### src/rtl/matrix_ctrl_regs_pkg.sv
// Shared constants for the LED matrix control register block: window base,
// register offsets, CTRL/STATUS bit positions and the bus handshake states.
package matrix_ctrl_regs_pkg;

  localparam logic [15:0] MATRIX_START  = 16'h0100;

  localparam logic [2:0]  MATRIX_ADDR_L  = 3'd0;
  localparam logic [2:0]  MATRIX_ADDR_H  = 3'd1;
  localparam logic [2:0]  MATRIX_CTRL    = 3'd2;
  localparam logic [2:0]  MATRIX_BRIGHT  = 3'd3;
  localparam logic [2:0]  MATRIX_STATUS  = 3'd4;
  localparam logic [2:0]  MATRIX_FCNT    = 3'd5;

  localparam int CTRL_ENABLE_BIT    = 0;
  localparam int CTRL_IRQ_EN_BIT    = 1;
  localparam int STATUS_PENDING_BIT = 0;
  localparam int STATUS_FLIP_BIT    = 1;

  localparam logic [2:0]  CTI_INCR = 3'b010;

  typedef enum logic [1:0] {
    ST_IDLE = 2'd0,
    ST_WAIT = 2'd1,
    ST_ACK  = 2'd2
  } wb_state_e;

endpackage

### src/rtl/matrix_ctrl_regs_wishbone_slave_ack.sv
// Wishbone responder handshake: optional wait states, single-cycle ack and
// zero-wait incrementing bursts. do_access marks the edge a register op lands.
module wishbone_slave_ack
  import matrix_ctrl_regs_pkg::*;
#(
  parameter int WAIT_STATES = 0
) (
  input  logic       clk,
  input  logic       rst,
  input  logic       cyc,
  input  logic       stb,
  input  logic       hit,
  input  logic [2:0] cti,
  output logic       ack,
  output logic       do_access
);

  localparam logic [3:0] WAIT_LOAD = (WAIT_STATES > 0) ? 4'(WAIT_STATES - 1) : 4'd0;

  wb_state_e  state, state_nx;
  logic [3:0] cnt, cnt_nx;
  logic       req;

  assign req = cyc & stb;

  always_ff @(posedge clk or posedge rst) begin
    if (rst) begin
      state <= ST_IDLE;
      cnt   <= 4'd0;
    end else begin
      state <= state_nx;
      cnt   <= cnt_nx;
    end
  end

  always_comb begin
    state_nx = state;
    cnt_nx   = cnt;
    ack      = 1'b0;
    case (state)
      ST_IDLE: begin
        if (req && hit) begin
          if (WAIT_STATES == 0) begin
            state_nx = ST_ACK;
          end else begin
            state_nx = ST_WAIT;
            cnt_nx   = WAIT_LOAD;
          end
        end
      end
      ST_WAIT: begin
        // An abandoned request leaves without touching any register.
        if (!req)              state_nx = ST_IDLE;
        else if (cnt == 4'd0)  state_nx = ST_ACK;
        else                   cnt_nx   = cnt - 4'd1;
      end
      ST_ACK: begin
        ack = 1'b1;
        if (cti == CTI_INCR && req && hit) state_nx = ST_ACK;
        else                               state_nx = ST_IDLE;
      end
      default: state_nx = ST_IDLE;
    endcase
  end

  assign do_access = ack & req & hit;

endmodule

### src/rtl/matrix_ctrl_regs.sv
// LED matrix control registers with double-buffered framebuffer base commit at
// frame_start_i. Define MATRIX_IRQ_EN to build the page-flip interrupt logic.
module matrix_ctrl_regs
  import matrix_ctrl_regs_pkg::*;
#(
  parameter int                       ADDRESS_WIDTH = 16,
  parameter int                       DATA_WIDTH    = 8,
  parameter int                       DATA_BYTES    = 1,
  parameter logic [ADDRESS_WIDTH-1:0] BASE_ADDRESS  = ADDRESS_WIDTH'(MATRIX_START),
  parameter int                       WAIT_STATES   = 0,
  parameter logic [15:0]              RESET_FRAME   = 16'h0000
) (
  input  logic                     clk_i,
  input  logic                     rst_i,
  input  logic [ADDRESS_WIDTH-1:0] adr_i,
  input  logic [DATA_WIDTH-1:0]    dat_i,
  output logic [DATA_WIDTH-1:0]    dat_o,
  input  logic                     we_i,
  input  logic [DATA_BYTES-1:0]    sel_i,
  input  logic                     stb_i,
  input  logic                     cyc_i,
  output logic                     ack_o,
  input  logic [2:0]               cti_i,
  input  logic                     frame_start_i,
  output logic [15:0]              frame_addr_o,
  output logic [7:0]               brightness_o,
  output logic                     enable_o,
  output logic                     irq_o
);

  logic        hit, do_access, wr, commit;
  logic [2:0]  off;
  logic [7:0]  wd, rdata;
  logic [15:0] staged;
  logic        pending;
  logic [7:0]  fcnt;
  logic        flip_rd, irq_en_rd;

  assign hit    = (adr_i[ADDRESS_WIDTH-1:3] == BASE_ADDRESS[ADDRESS_WIDTH-1:3]);
  assign off    = adr_i[2:0];
  assign wd     = dat_i[7:0];
  assign wr     = do_access & we_i & sel_i[0];
  assign commit = frame_start_i & pending;

  wishbone_slave_ack #(
    .WAIT_STATES (WAIT_STATES)
  ) u_ack (
    .clk       (clk_i),
    .rst       (rst_i),
    .cyc       (cyc_i),
    .stb       (stb_i),
    .hit       (hit),
    .cti       (cti_i),
    .ack       (ack_o),
    .do_access (do_access)
  );

  always_ff @(posedge clk_i or posedge rst_i) begin
    if (rst_i) begin
      staged       <= RESET_FRAME;
      frame_addr_o <= RESET_FRAME;
      pending      <= 1'b0;
      fcnt         <= 8'd0;
      brightness_o <= 8'hFF;
      enable_o     <= 1'b1;
    end else begin
      // Commit samples the pre-write staging value, so a coincident ADDR_H
      // write lands in the next frame.
      if (commit) begin
        frame_addr_o <= staged;
        fcnt         <= fcnt + 8'd1;
      end
      if (wr && off == MATRIX_ADDR_H) pending <= 1'b1;
      else if (commit)                pending <= 1'b0;
      if (wr) begin
        case (off)
          MATRIX_ADDR_L: staged[7:0]  <= wd;
          MATRIX_ADDR_H: staged[15:8] <= wd;
          MATRIX_CTRL:   enable_o     <= wd[CTRL_ENABLE_BIT];
          MATRIX_BRIGHT: brightness_o <= wd;
          default: ;
        endcase
      end
    end
  end

`ifdef MATRIX_IRQ_EN
  logic irq_en, flip_flag;

  always_ff @(posedge clk_i or posedge rst_i) begin
    if (rst_i) begin
      irq_en    <= 1'b0;
      flip_flag <= 1'b0;
    end else begin
      if (wr && off == MATRIX_CTRL) irq_en <= wd[CTRL_IRQ_EN_BIT];
      if (commit)
        flip_flag <= 1'b1;
      else if (wr && off == MATRIX_STATUS && wd[STATUS_FLIP_BIT])
        flip_flag <= 1'b0;
    end
  end

  assign irq_o     = flip_flag & irq_en;
  assign flip_rd   = flip_flag;
  assign irq_en_rd = irq_en;
`else
  assign irq_o     = 1'b0;
  assign flip_rd   = 1'b0;
  assign irq_en_rd = 1'b0;
`endif

  always_comb begin
    rdata = 8'h00;
    case (off)
      MATRIX_ADDR_L: rdata = staged[7:0];
      MATRIX_ADDR_H: rdata = staged[15:8];
      MATRIX_CTRL:   rdata = {6'b0, irq_en_rd, enable_o};
      MATRIX_BRIGHT: rdata = brightness_o;
      MATRIX_STATUS: rdata = {6'b0, flip_rd, pending};
      MATRIX_FCNT:   rdata = fcnt;
      default:       rdata = 8'h00;
    endcase
  end

  assign dat_o = ack_o ? DATA_WIDTH'(rdata) : '0;

endmodule

### config.mk
export PLATFORM = asap7
export DESIGN_NAME = matrix_ctrl_regs
export DESIGN_NICKNAME = d
export VERILOG_FILES = /design/src/rtl/matrix_ctrl_regs_pkg.sv /design/src/rtl/matrix_ctrl_regs_wishbone_slave_ack.sv /design/src/rtl/matrix_ctrl_regs.sv
export SDC_FILE = /design/constraint.sdc
export NUM_CORES = 1
export LEC_CHECK = 0
export BUFFER_PORTS_ARGS = -buffer_cell BUFx2_ASAP7_75t_R
export CAP_MARGIN = 0
export CORE_ASPECT_RATIO = 0.75
export CORE_MARGIN = 1
export CORE_UTILIZATION = 50
export CORNER = WC
export CTS_BUF_LIST = BUFx4_ASAP7_75t_R
export DETAILED_ROUTE_END_ITERATION = 10
export GPL_TIMING_DRIVEN = 1
export PLACE_DENSITY = 0.75
export SYNTH_ARGS = -nofsm -noshare
export SYNTH_HDL_FRONTEND = slang
export SYNTH_SLANG_ARGS = --single-unit
export TNS_END_PERCENT = 20
### constraint.sdc
# times in ps, capacitances in fF
create_clock -name clk_i -period 450 [get_ports clk_i]
set_clock_uncertainty 10 [all_clocks]
set_input_delay 22.5 -clock clk_i [delete_from_list [all_inputs] [get_ports clk_i]]
set_output_delay 22.5 -clock clk_i [all_outputs]
set_load 1 [all_outputs]
==> results of run 1 <==
## repair_timing
| action | 4_1_cts | 5_1_grt |
|---|---|---|
| hold endpoints to repair | 26 | 5 |
| hold buffers | 7 | 5 |
| gates resized for setup | 0 | 0 |
## layer usage
layer | vias to the layer above | GRT usage [%] | wire length (um)
M1 | 1173 | - | -
M2 | 1637 | 22.2 | 345
M3 | 219 | 15.4 | 383
M4 | 44 | 3.14 | 100
M5 | 0 | 2.65 | 36
M6 | 0 | 0 | 0
M7 | - | 0 | 0
## state kept, by name (all words and copies together), names as in the netlist
| signal | flops |
|---|---|
| enable_o | 1 |
| fcnt | 8 |
| u_ack.state | 1 |
| brightness_o | 8 |
| pending | 1 |
| staged | 16 |
| frame_addr_o | 16 |
## power breakdown
part / internal (mW) / switching [mW]
clock: 0.0184 / 0.0344
combinational: 0.0166 / 0.0168
sequential: 0.0809 / 0.00303
## worst max-delay path: stages, from the launching register on
cell,delay [ps]
DFFASRHQNx1,119
BUFx2,66
OR5x1,129
OAI21x1,26
BUFx2,33
## layout make-up
| class | instances | area (um^2) | share of cell area [%] |
|---|---|---|---|
| Tie cell | 52 | 2.27 | 4.54 |
| Timing Repair Buffer | 86 | 6.28 | 12.6 |
| Multi-Input combinational cell | 157 | 17.4 | 34.7 |
| Tap cell | 56 | 1.63 | 3.26 |
| Sequential cell | 51 | 19.3 | 38.6 |
| Clock inverter | 3 | 0.248 | 0.495 |
| Clock buffer | 5 | 0.510 | 1.02 |
| Inverter | 55 | 2.42 | 4.83 |
## synth_stat cells (5+ instances only)
library cell	n
INVx1	55
NAND2x1	10
OR3x1	17
XOR2x2	6
OA21x2	35
OA22x2	7
AOI21x1	8
AND5x1	9
OR4x1	22
BUFx2	12
NOR3x1	5
NOR2x1	9
OA222x2	7
DFFASRHQNx1	51
## worst paths after layout
path,start,end
max,u_ack.state[1],pending
max in group asynchronous,rst_i,frame_addr_o[3]
max reg2reg,u_ack.state[1],pending
min in group asynchronous,rst_i,frame_addr_o[10]
min reg2reg,staged[8],staged[8]
min,dat_i[5],brightness_o[5]
## stage by stage
stage / setup slack [ps] / hold slack, ps
floorplan: 57.3 / 5.02
global placement: 37.5 / 36.2
finish: 34.4 / 1.10
global route: 15.4 / 0.00200
CTS: 34.9 / 0.812
detailed placement: 29.4 / 35.2
## cells by family after synthesis
family | synth area share, %
flip-flops | 47.9
other | 0.217
XOR/XNOR | 2.78
AO/OA/AOI/OAI | 18.3
buffers and inverters | 8.92
AND/OR/NAND/NOR | 21.9
==> out/qor.csv, run 1 <==
stage;metric;value;unit
sta;fin_crit;416;ps
critical_path;reg2regPathDepth;4;
layout;nets;442;
critical_path;path_max_fanout;9;
routing;drt.antenna.violating_nets;0;
clock_network;clockBufferDepth;2;
placement;gp_congestion;0.597;
clock_network;clk_pin_slew;45;ps
critical_path;required;498;ps
routing;drc_errors;0;
global_route;grt_pass1_wl;1360;um
sta;finalSetupViolations;0;
synthesis;synth-main-ff-cell;DFFASRHQNx1;
critical_path;arrival;463;ps
critical_path;start_kind;flip-flop;
flow_run;cap_violations;0;
sta;finalHoldViolations;0;
min_path;hold_depth;3;
critical_path;path_class;flip-flop to flip-flop;
floorplanning;die_x;12.4;um
layout;layout.cells.non_filler;465;
synthesis;async_flop_share;100;%
synthesis;yosys.cell_types.count;29;
routing;viasPerCell;6.61;
clock_network;clk_latency;85;ps
synthesis;syn_area_per_cell;0.144;um^2
synthesis;yosysWarnings;1;
global_route;grt_overflow_total;0;
pwr;leakage;489;nW
sta;max_freq;2410;MHz
layout;design_area;50.1;um^2
floorplanning;core;78.0;um^2
synthesis;yosysTopAreaCell;DFFASRHQNx1;
layout;drive_gt1_share;39.1;%
layout;final_cell_mix;85 x BUFx2, 54 x INVx1, 51 x DFFASRHQNx1, 51 x TIEHIx1, 35 x OA21x2;
floorplanning;rows;28;
layout;fillers;444;
layout;final_common_cell;BUFx2;
synthesis;synth_cells;280;
critical_path;rrSetupSlack;34;ps
global_route;grt_use_total;8.75;%
floorplanning;dieHeight;9.78;um
run_status;outcome;finished clean;
floorplanning;die_area;121;um^2
routing;drt_iter0_drc;92;
synthesis;ys_ff_latch;51;
critical_path;end_kind;flip-flop;
routing;dr.pass1.iters;4;
layout;post-route-util;64.2;%
placement;post-dp-hpwl;699;um
sta;maxSlewHeadroom;21.2;%
global_route;grt_pass1_vias;2788;
clock_network;htreeDepth;2;
routing;routed_wl;865;um
routing;via_count;3073;
global_route;grt_max_degree;35;
layout;syn_to_final_growth;24.0;%
synthesis;synth_top_area_share;47.9;%
sta;setup_tns;0;ps
floorplanning;initial_core_util;51.8;%
sta;rsz0062_at_grt;no;
clock_network;ctsRootBufferMaster;BUFx4;
pwr;vdd_ir_drop_max;1.93;mV
sta;finalCritPeriodShare;92.4;%
sta;slew_violations;0;
clock_network;postCtsSetupRepairBufs;0;
floorplanning;ios;69;
synthesis;yosysSeqAreaShare;47.9;%
placement;dpl_cell_area;48.4;um^2
synthesis;synthTopCellsByArea;DFFASRHQNx1 48%, OA21x2 8.8%, INVx1 6.0%, OR4x1 5.6%, OR3x1 3.7%;
clock_network;cts-buffers-inserted;5;
routing;routedWlPerCell;1.86;um
pwr;power;171;uW
sta;tightest_slew;252;ps
synthesis;syn_area;40.4;um^2
min_path;hold_class;input port to flip-flop;
pwr;powerDensity;3410;nW/um^2
layout;num_antenna_cells;0;
clock_network;tritoncts;done;
placement;dp.cells;445;
placement;port_buffers;67;
clock_network;cts.sinks;51;
Note: power is estimated with default switching activity, not from simulation.
==> run 2, diff against run 1 <==
GPL_TIMING_DRIVEN = 0   (was 1)
==> run 2 against run 1 <==
Setup slack gained 1.1 ps. Total power down 1.4%. Register-to-register slack hardly changed. Via count up 5.6%. Critical path type unchanged. Largest power group unchanged. Combinational power increased by 1%.
==> out/qor.csv, run 2 (synthesis results as in run 1) <==
stage;metric;value;unit
run_status;outcome;finished clean;
placement;post-dp-hpwl;711;um
layout;fillers;450;
placement;dpl_cell_area;49.4;um^2
routing;drt.antenna.violating_nets;0;
sta;rsz0062_at_grt;no;
pwr;p_sw;52.4;uW
global_route;grt_max_degree;28;
layout;layout.cells.non_filler;472;
routing;drc_errors;0;
clock_network;cts.sinks;51;
sta;finalHoldViolations;0;
global_route;grt_overflow_total;0;
placement;port_buffers;67;
pwr;vdd_ir_drop_max;1.58;mV
floorplanning;ios;69;
floorplanning;die_area;121;um^2
critical_path;crit_path_frequent_cell;OR4x1;
placement;dp.cells;454;
placement;gp_congestion;0.608;
sta;finalCritPeriodShare;92.1;%
critical_path;max_stage_delay;122;ps
critical_path;path_max_fanout;5;
min_path;hold_class;input port to flip-flop;
clock_network;clk_latency;83;ps
layout;top_regs;frame_addr_o (16), staged (16);
floorplanning;core;78.0;um^2
layout;num_antenna_cells;0;
global_route;grt_use_total;8.85;%
sta;slew_violations;0;
sta;fin_crit;415;ps
clock_network;ctsRootBufferMaster;BUFx4;
critical_path;slowest_stage;DFFASRHQNx1;
critical_path;end_kind;flip-flop;
critical_path;crit_family;simple AND/OR/NAND/NOR gates;
routing;drt_iter0_drc;120;
pwr;leakage;511;nW
layout;drive_gt1_share;40.1;%
floorplanning;dieHeight;9.78;um
pwr;power;168;uW
pwr;p_comb_share;20.2;%
critical_path;path_buf_inv;0;
routing;viasPerCell;6.87;
routing;routedWlPerCell;1.84;um
layout;final_common_cell;BUFx2;
routing;dr.pass1.iters;3;
layout;post-route-util;65.2;%
sta;max_freq;2410;MHz
critical_path;required;502;ps
sta;maxSlewHeadroom;56.3;%
pwr;powerDensity;3310;nW/um^2
floorplanning;initial_core_util;51.8;%
sta;setup_tns;0;ps
routing;via_count;3244;
layout;nets;449;
clock_network;tritoncts;done;
layout;syn_to_final_growth;26.0;%
clock_network;clockBufferDepth;2;
routing;routed_wl;869;um
pwr;pwr-share-clk;29.6;%
pwr;seqPwrFrac;50.1;%
clock_network;postCtsSetupRepairBufs;0;
layout;final_cell_mix;89 x BUFx2, 54 x INVx1, 51 x DFFASRHQNx1, 51 x TIEHIx1, 35 x OA21x2;
flow_run;cap_violations;0;
clock_network;cts-buffers-inserted;5;
global_route;grt_pass1_vias;2938;
floorplanning;die_x;12.4;um
sta;tightest_slew;140;ps
global_route;grt_pass1_wl;1380;um
pwr;internal-power;115;uW
critical_path;start_kind;flip-flop;
layout;design_area;50.9;um^2
critical_path;arrival;466;ps
sta;finalSetupViolations;0;
floorplanning;rows;28;
clock_network;clk_pin_slew;42;ps
critical_path;path_cells;OR4x1, OR4x1, OR3x1, XOR2x2;
critical_path;path_class;flip-flop to flip-flop;
clock_network;htreeDepth;2;
pwr;p_sw_share;31.1;%
==> run 2: cell count changes in the layout (fill, tap and decap cells not counted) <==
| cell | previous run | this run |
|---|---|---|
| BUFx16f | 0 | 1 |
| BUFx2 | 85 | 89 |
| BUFx3 | 1 | 2 |
| INVx3 | 0 | 2 |
| INVx4 | 1 | 0 |
| BUFx6f | 0 | 1 |
| INVx5 | 1 | 0 |
==> run 2: timing repair <==
| item | in CTS | in global routing |
|---|---|---|
| gates resized for setup | 0 | 0 |
| hold endpoints to repair | 26 | 2 |
| hold buffers | 8 | 2 |
==> run 2: path summary, 6_finish.rpt <==
kind                                start               end  slack, ps  cells after the start
worst min register to register  staged[8]         staged[8]         75                      1
worst max register to register    fcnt[1]           fcnt[7]         35                      4
min in group asynchronous           rst_i  frame_addr_o[10]          2                      4
worst max-delay path              fcnt[1]           fcnt[7]         35                      4
worst min-delay path             dat_i[3]   brightness_o[3]          1                      3
max in group asynchronous           rst_i          enable_o        295                      5
==> run 2: power groups by stage <==
stage / sequential [mW] / combinational, mW / clock (mW)
floorplan: 0.0863 / 0.0208 / 0
global placement: 0.0869 / 0.0319 / 0
detailed placement: 0.0868 / 0.0332 / 0
CTS: 0.0844 / 0.0338 / 0.0504
global route: 0.0847 / 0.0360 / 0.0530
finish: 0.0844 / 0.0341 / 0.0498
==> run 2: through the flow <==
| stage | hold WS [ps] | worst slack [ps] |
|---|---|---|
| 3_5_place_dp | 36.1 | 39.0 |
| 2_1_floorplan | 5.02 | 57.3 |
| 3_3_place_gp | 35.7 | -22.2 |
| 4_1_cts | 0.507 | 36.8 |
| 5_1_grt | 0.157 | 29.7 |
| 6_report | 1.18 | 35.5 |
==> run 2: per-layer routing <==
layer,routed length [um],vias to the layer above,GRT usage [%]
M5,36,0,2.85
M2,320,1747,21.2
M1,-,1187,-
M3,397,265,16.4
M6,0,0,0
M7,0,-,0
M4,114,45,3.31
==> run 2: cell type report <==
| class | instances | area (um^2) | share of cell area (%) |
|---|---|---|---|
| buffer | 15 | 1.20 | 2.35 |
| clock buffer | 5 | 0.510 | 1.00 |
| clock inverter | 3 | 0.190 | 0.373 |
| inverter | 55 | 2.43 | 4.79 |
| multi-input combinational | 157 | 17.4 | 34.1 |
| sequential | 51 | 19.3 | 38.0 |
| tap | 56 | 1.63 | 3.21 |
| tie | 52 | 2.27 | 4.47 |
| timing repair buffer | 78 | 5.93 | 11.7 |
==> run 2: worst min-delay path, delay by kind of cell <==
| family | cells | cell delay [ps] |
|---|---|---|
| buf+inv | 1 | 26 |
| compound gates | 1 | 27 |
| simple gates | 1 | 49 |
==> run 3, diff against run 2 <==
PLACE_DENSITY = 0.74   (was 0.75)
==> run 3 against run 2 <==
The run now ends with hold timing unresolved. Sequential power about the same. Non-clock buffer count increased by 6. Clock power increased by 7.2%. Die area unchanged. Total power increased by 2.5%. Largest cell class unchanged. Critical path type unchanged. Setup slack improved by 1.8 ps. Via count decreased by 2.7%. First-iteration DRC count decreased by 4.2%. Worst hold slack got worse by 1.8 ps. Register-to-register slack improved by 2 ps. Count of clock-buffer cells in the layout unchanged. Global-route usage increased by 0.34 points.
==> out/qor.csv, run 3 (synthesis results as in run 1) <==
stage;metric;value;unit
critical_path;crit_path_start;fcnt[0];
critical_path;end_kind;flip-flop;
routing;routed_wl;890;um
pwr;powerDensity;3360;nW/um^2
placement;gp_congestion;0.598;
sta;tightest_slew;133;ps
floorplanning;die_x;12.4;um
layout;final_common_cell;BUFx2;
sta;rsz0062_at_grt;no;
sta;finalCritPeriodShare;91.7;%
routing;wl_m2;353;um
min_path;hold_class;input port to async pin;
sta;slew_violations;0;
sta;maxSlewHeadroom;58.5;%
floorplanning;die_area;121;um^2
floorplanning;initial_core_util;51.8;%
routing;dr.pass1.iters;4;
clock_network;tritoncts;done;
pwr;vdd_ir_drop_max;1.74;mV
global_route;grt_pass1_vias;2953;
floorplanning;rows;28;
placement;post-dp-hpwl;715;um
floorplanning;dieHeight;9.78;um
global_route;grt_max_degree;29;
layout;final_cell_mix;95 x BUFx2, 54 x INVx1, 51 x DFFASRHQNx1, 51 x TIEHIx1, 35 x OA21x2;
global_route;grt_overflow_total;0;
clock_network;ctsRootBufferMaster;BUFx4;
layout;top_regs;frame_addr_o (16), staged (16);
layout;num_antenna_cells;0;
clock_network;clockBufferDepth;2;
placement;port_buffers;67;
run_status;violations;hold timing;
clock_network;clk_pin_slew;44;ps
critical_path;path_max_fanout;4;
critical_path;arrival;462;ps
clock_network;cts.sinks;51;
sta;finalSetupViolations;0;
routing;route.m4.wl;94;um
sta;worst_slack;37.3;ps
sta;setup_tns;0;ps
layout;design_area;51.4;um^2
clock_network;postCtsSetupRepairBufs;0;
critical_path;path_class;flip-flop to flip-flop;
clock_network;cts-buffers-inserted;5;
floorplanning;ios;69;
routing;viasPerCell;6.60;
routing;drt.antenna.violating_nets;0;
critical_path;required;499;ps
placement;dp_slack;40.7;ps
sta;finalHoldViolations;5;
sta;hold_slack;-0.625;ps
floorplanning;core;78.0;um^2
layout;fillers;437;
routing;wl_m3;394;um
sta;max_freq;2420;MHz
sta;fin_crit;413;ps
flow_run;cap_violations;0;
critical_path;start_kind;flip-flop;
run_status;outcome;finished with violations;
routing;drc_errors;0;
pwr;leakage;518;nW
global_route;grt_use_total;9.19;%
routing;routedWlPerCell;1.86;um
clock_network;clk_latency;86;ps
layout;syn_to_final_growth;27.2;%
global_route;grt_pass1_wl;1410;um
routing;drt_iter0_drc;115;
clock_network;htreeDepth;2;
routing;via_count;3155;
placement;dpl_cell_area;49.4;um^2
layout;nets;455;
critical_path;regToRegStartpoint;fcnt[0];
clock_network;cts_hold_buf;13;
clock_network;cts-resized-gates;0;
layout;drive_gt1_share;41.0;%
-- run 3: path summary, 6_finish.rpt --
kind	slack [ps]	to	depth (start not counted)
max	37	fcnt[7]	4
min	-0.6	frame_addr_o[11]	4
max reg2reg	37	fcnt[7]	4
min reg2reg	74	staged[8]	1
max in group asynchronous	297	enable_o	5
min in group clk_i	8	u_ack.state[1]	4
-- run 3: metrics by stage --
step	util, %	power, mW	instances
after global placement	63.0	0.119	453
final	65.9	0.172	478
after detailed placement	63.4	0.120	454
after CTS	65.6	0.172	475
after floorplan	-	0.107	330
after global routing	65.9	0.178	478
-- run 3: critical path: stages, from the launching register on --
cell	delay, ps
DFFASRHQNx1	122
OR4x1	68
OR4x1	75
OR3x1	57
XOR2x2	54
-- run 3: final cells by class --
type | count | area, um^2 | share of cell area [%]
Buffer | 15 | 1.20 | 2.33
Clock buffer | 5 | 0.510 | 0.993
Clock inverter | 3 | 0.248 | 0.483
Inverter | 55 | 2.43 | 4.74
Multi-Input combinational cell | 157 | 17.4 | 33.8
Sequential cell | 51 | 19.3 | 37.6
Tap cell | 56 | 1.63 | 3.18
Tie cell | 52 | 2.27 | 4.43
Timing Repair Buffer | 84 | 6.37 | 12.4
-- run 3: power breakdown --
| part | internal (mW) | leakage, nW | switching (mW) |
|---|---|---|---|
| clock | 0.0184 | 12.1 | 0.0350 |
| sequential | 0.0808 | 116 | 0.00347 |
| combinational | 0.0175 | 390 | 0.0167 |
-- run 3: layer usage --
metal | global-route usage [%] | up-vias | part of all wire, %
M2 | 23.5 | 1682 | 40
M4 | 2.84 | 53 | 11
M6 | 0 | 0 | 0
M7 | 0 | - | 0
M5 | 3.80 | 0 | 5.2
M3 | 15.6 | 221 | 44
M1 | - | 1199 | -
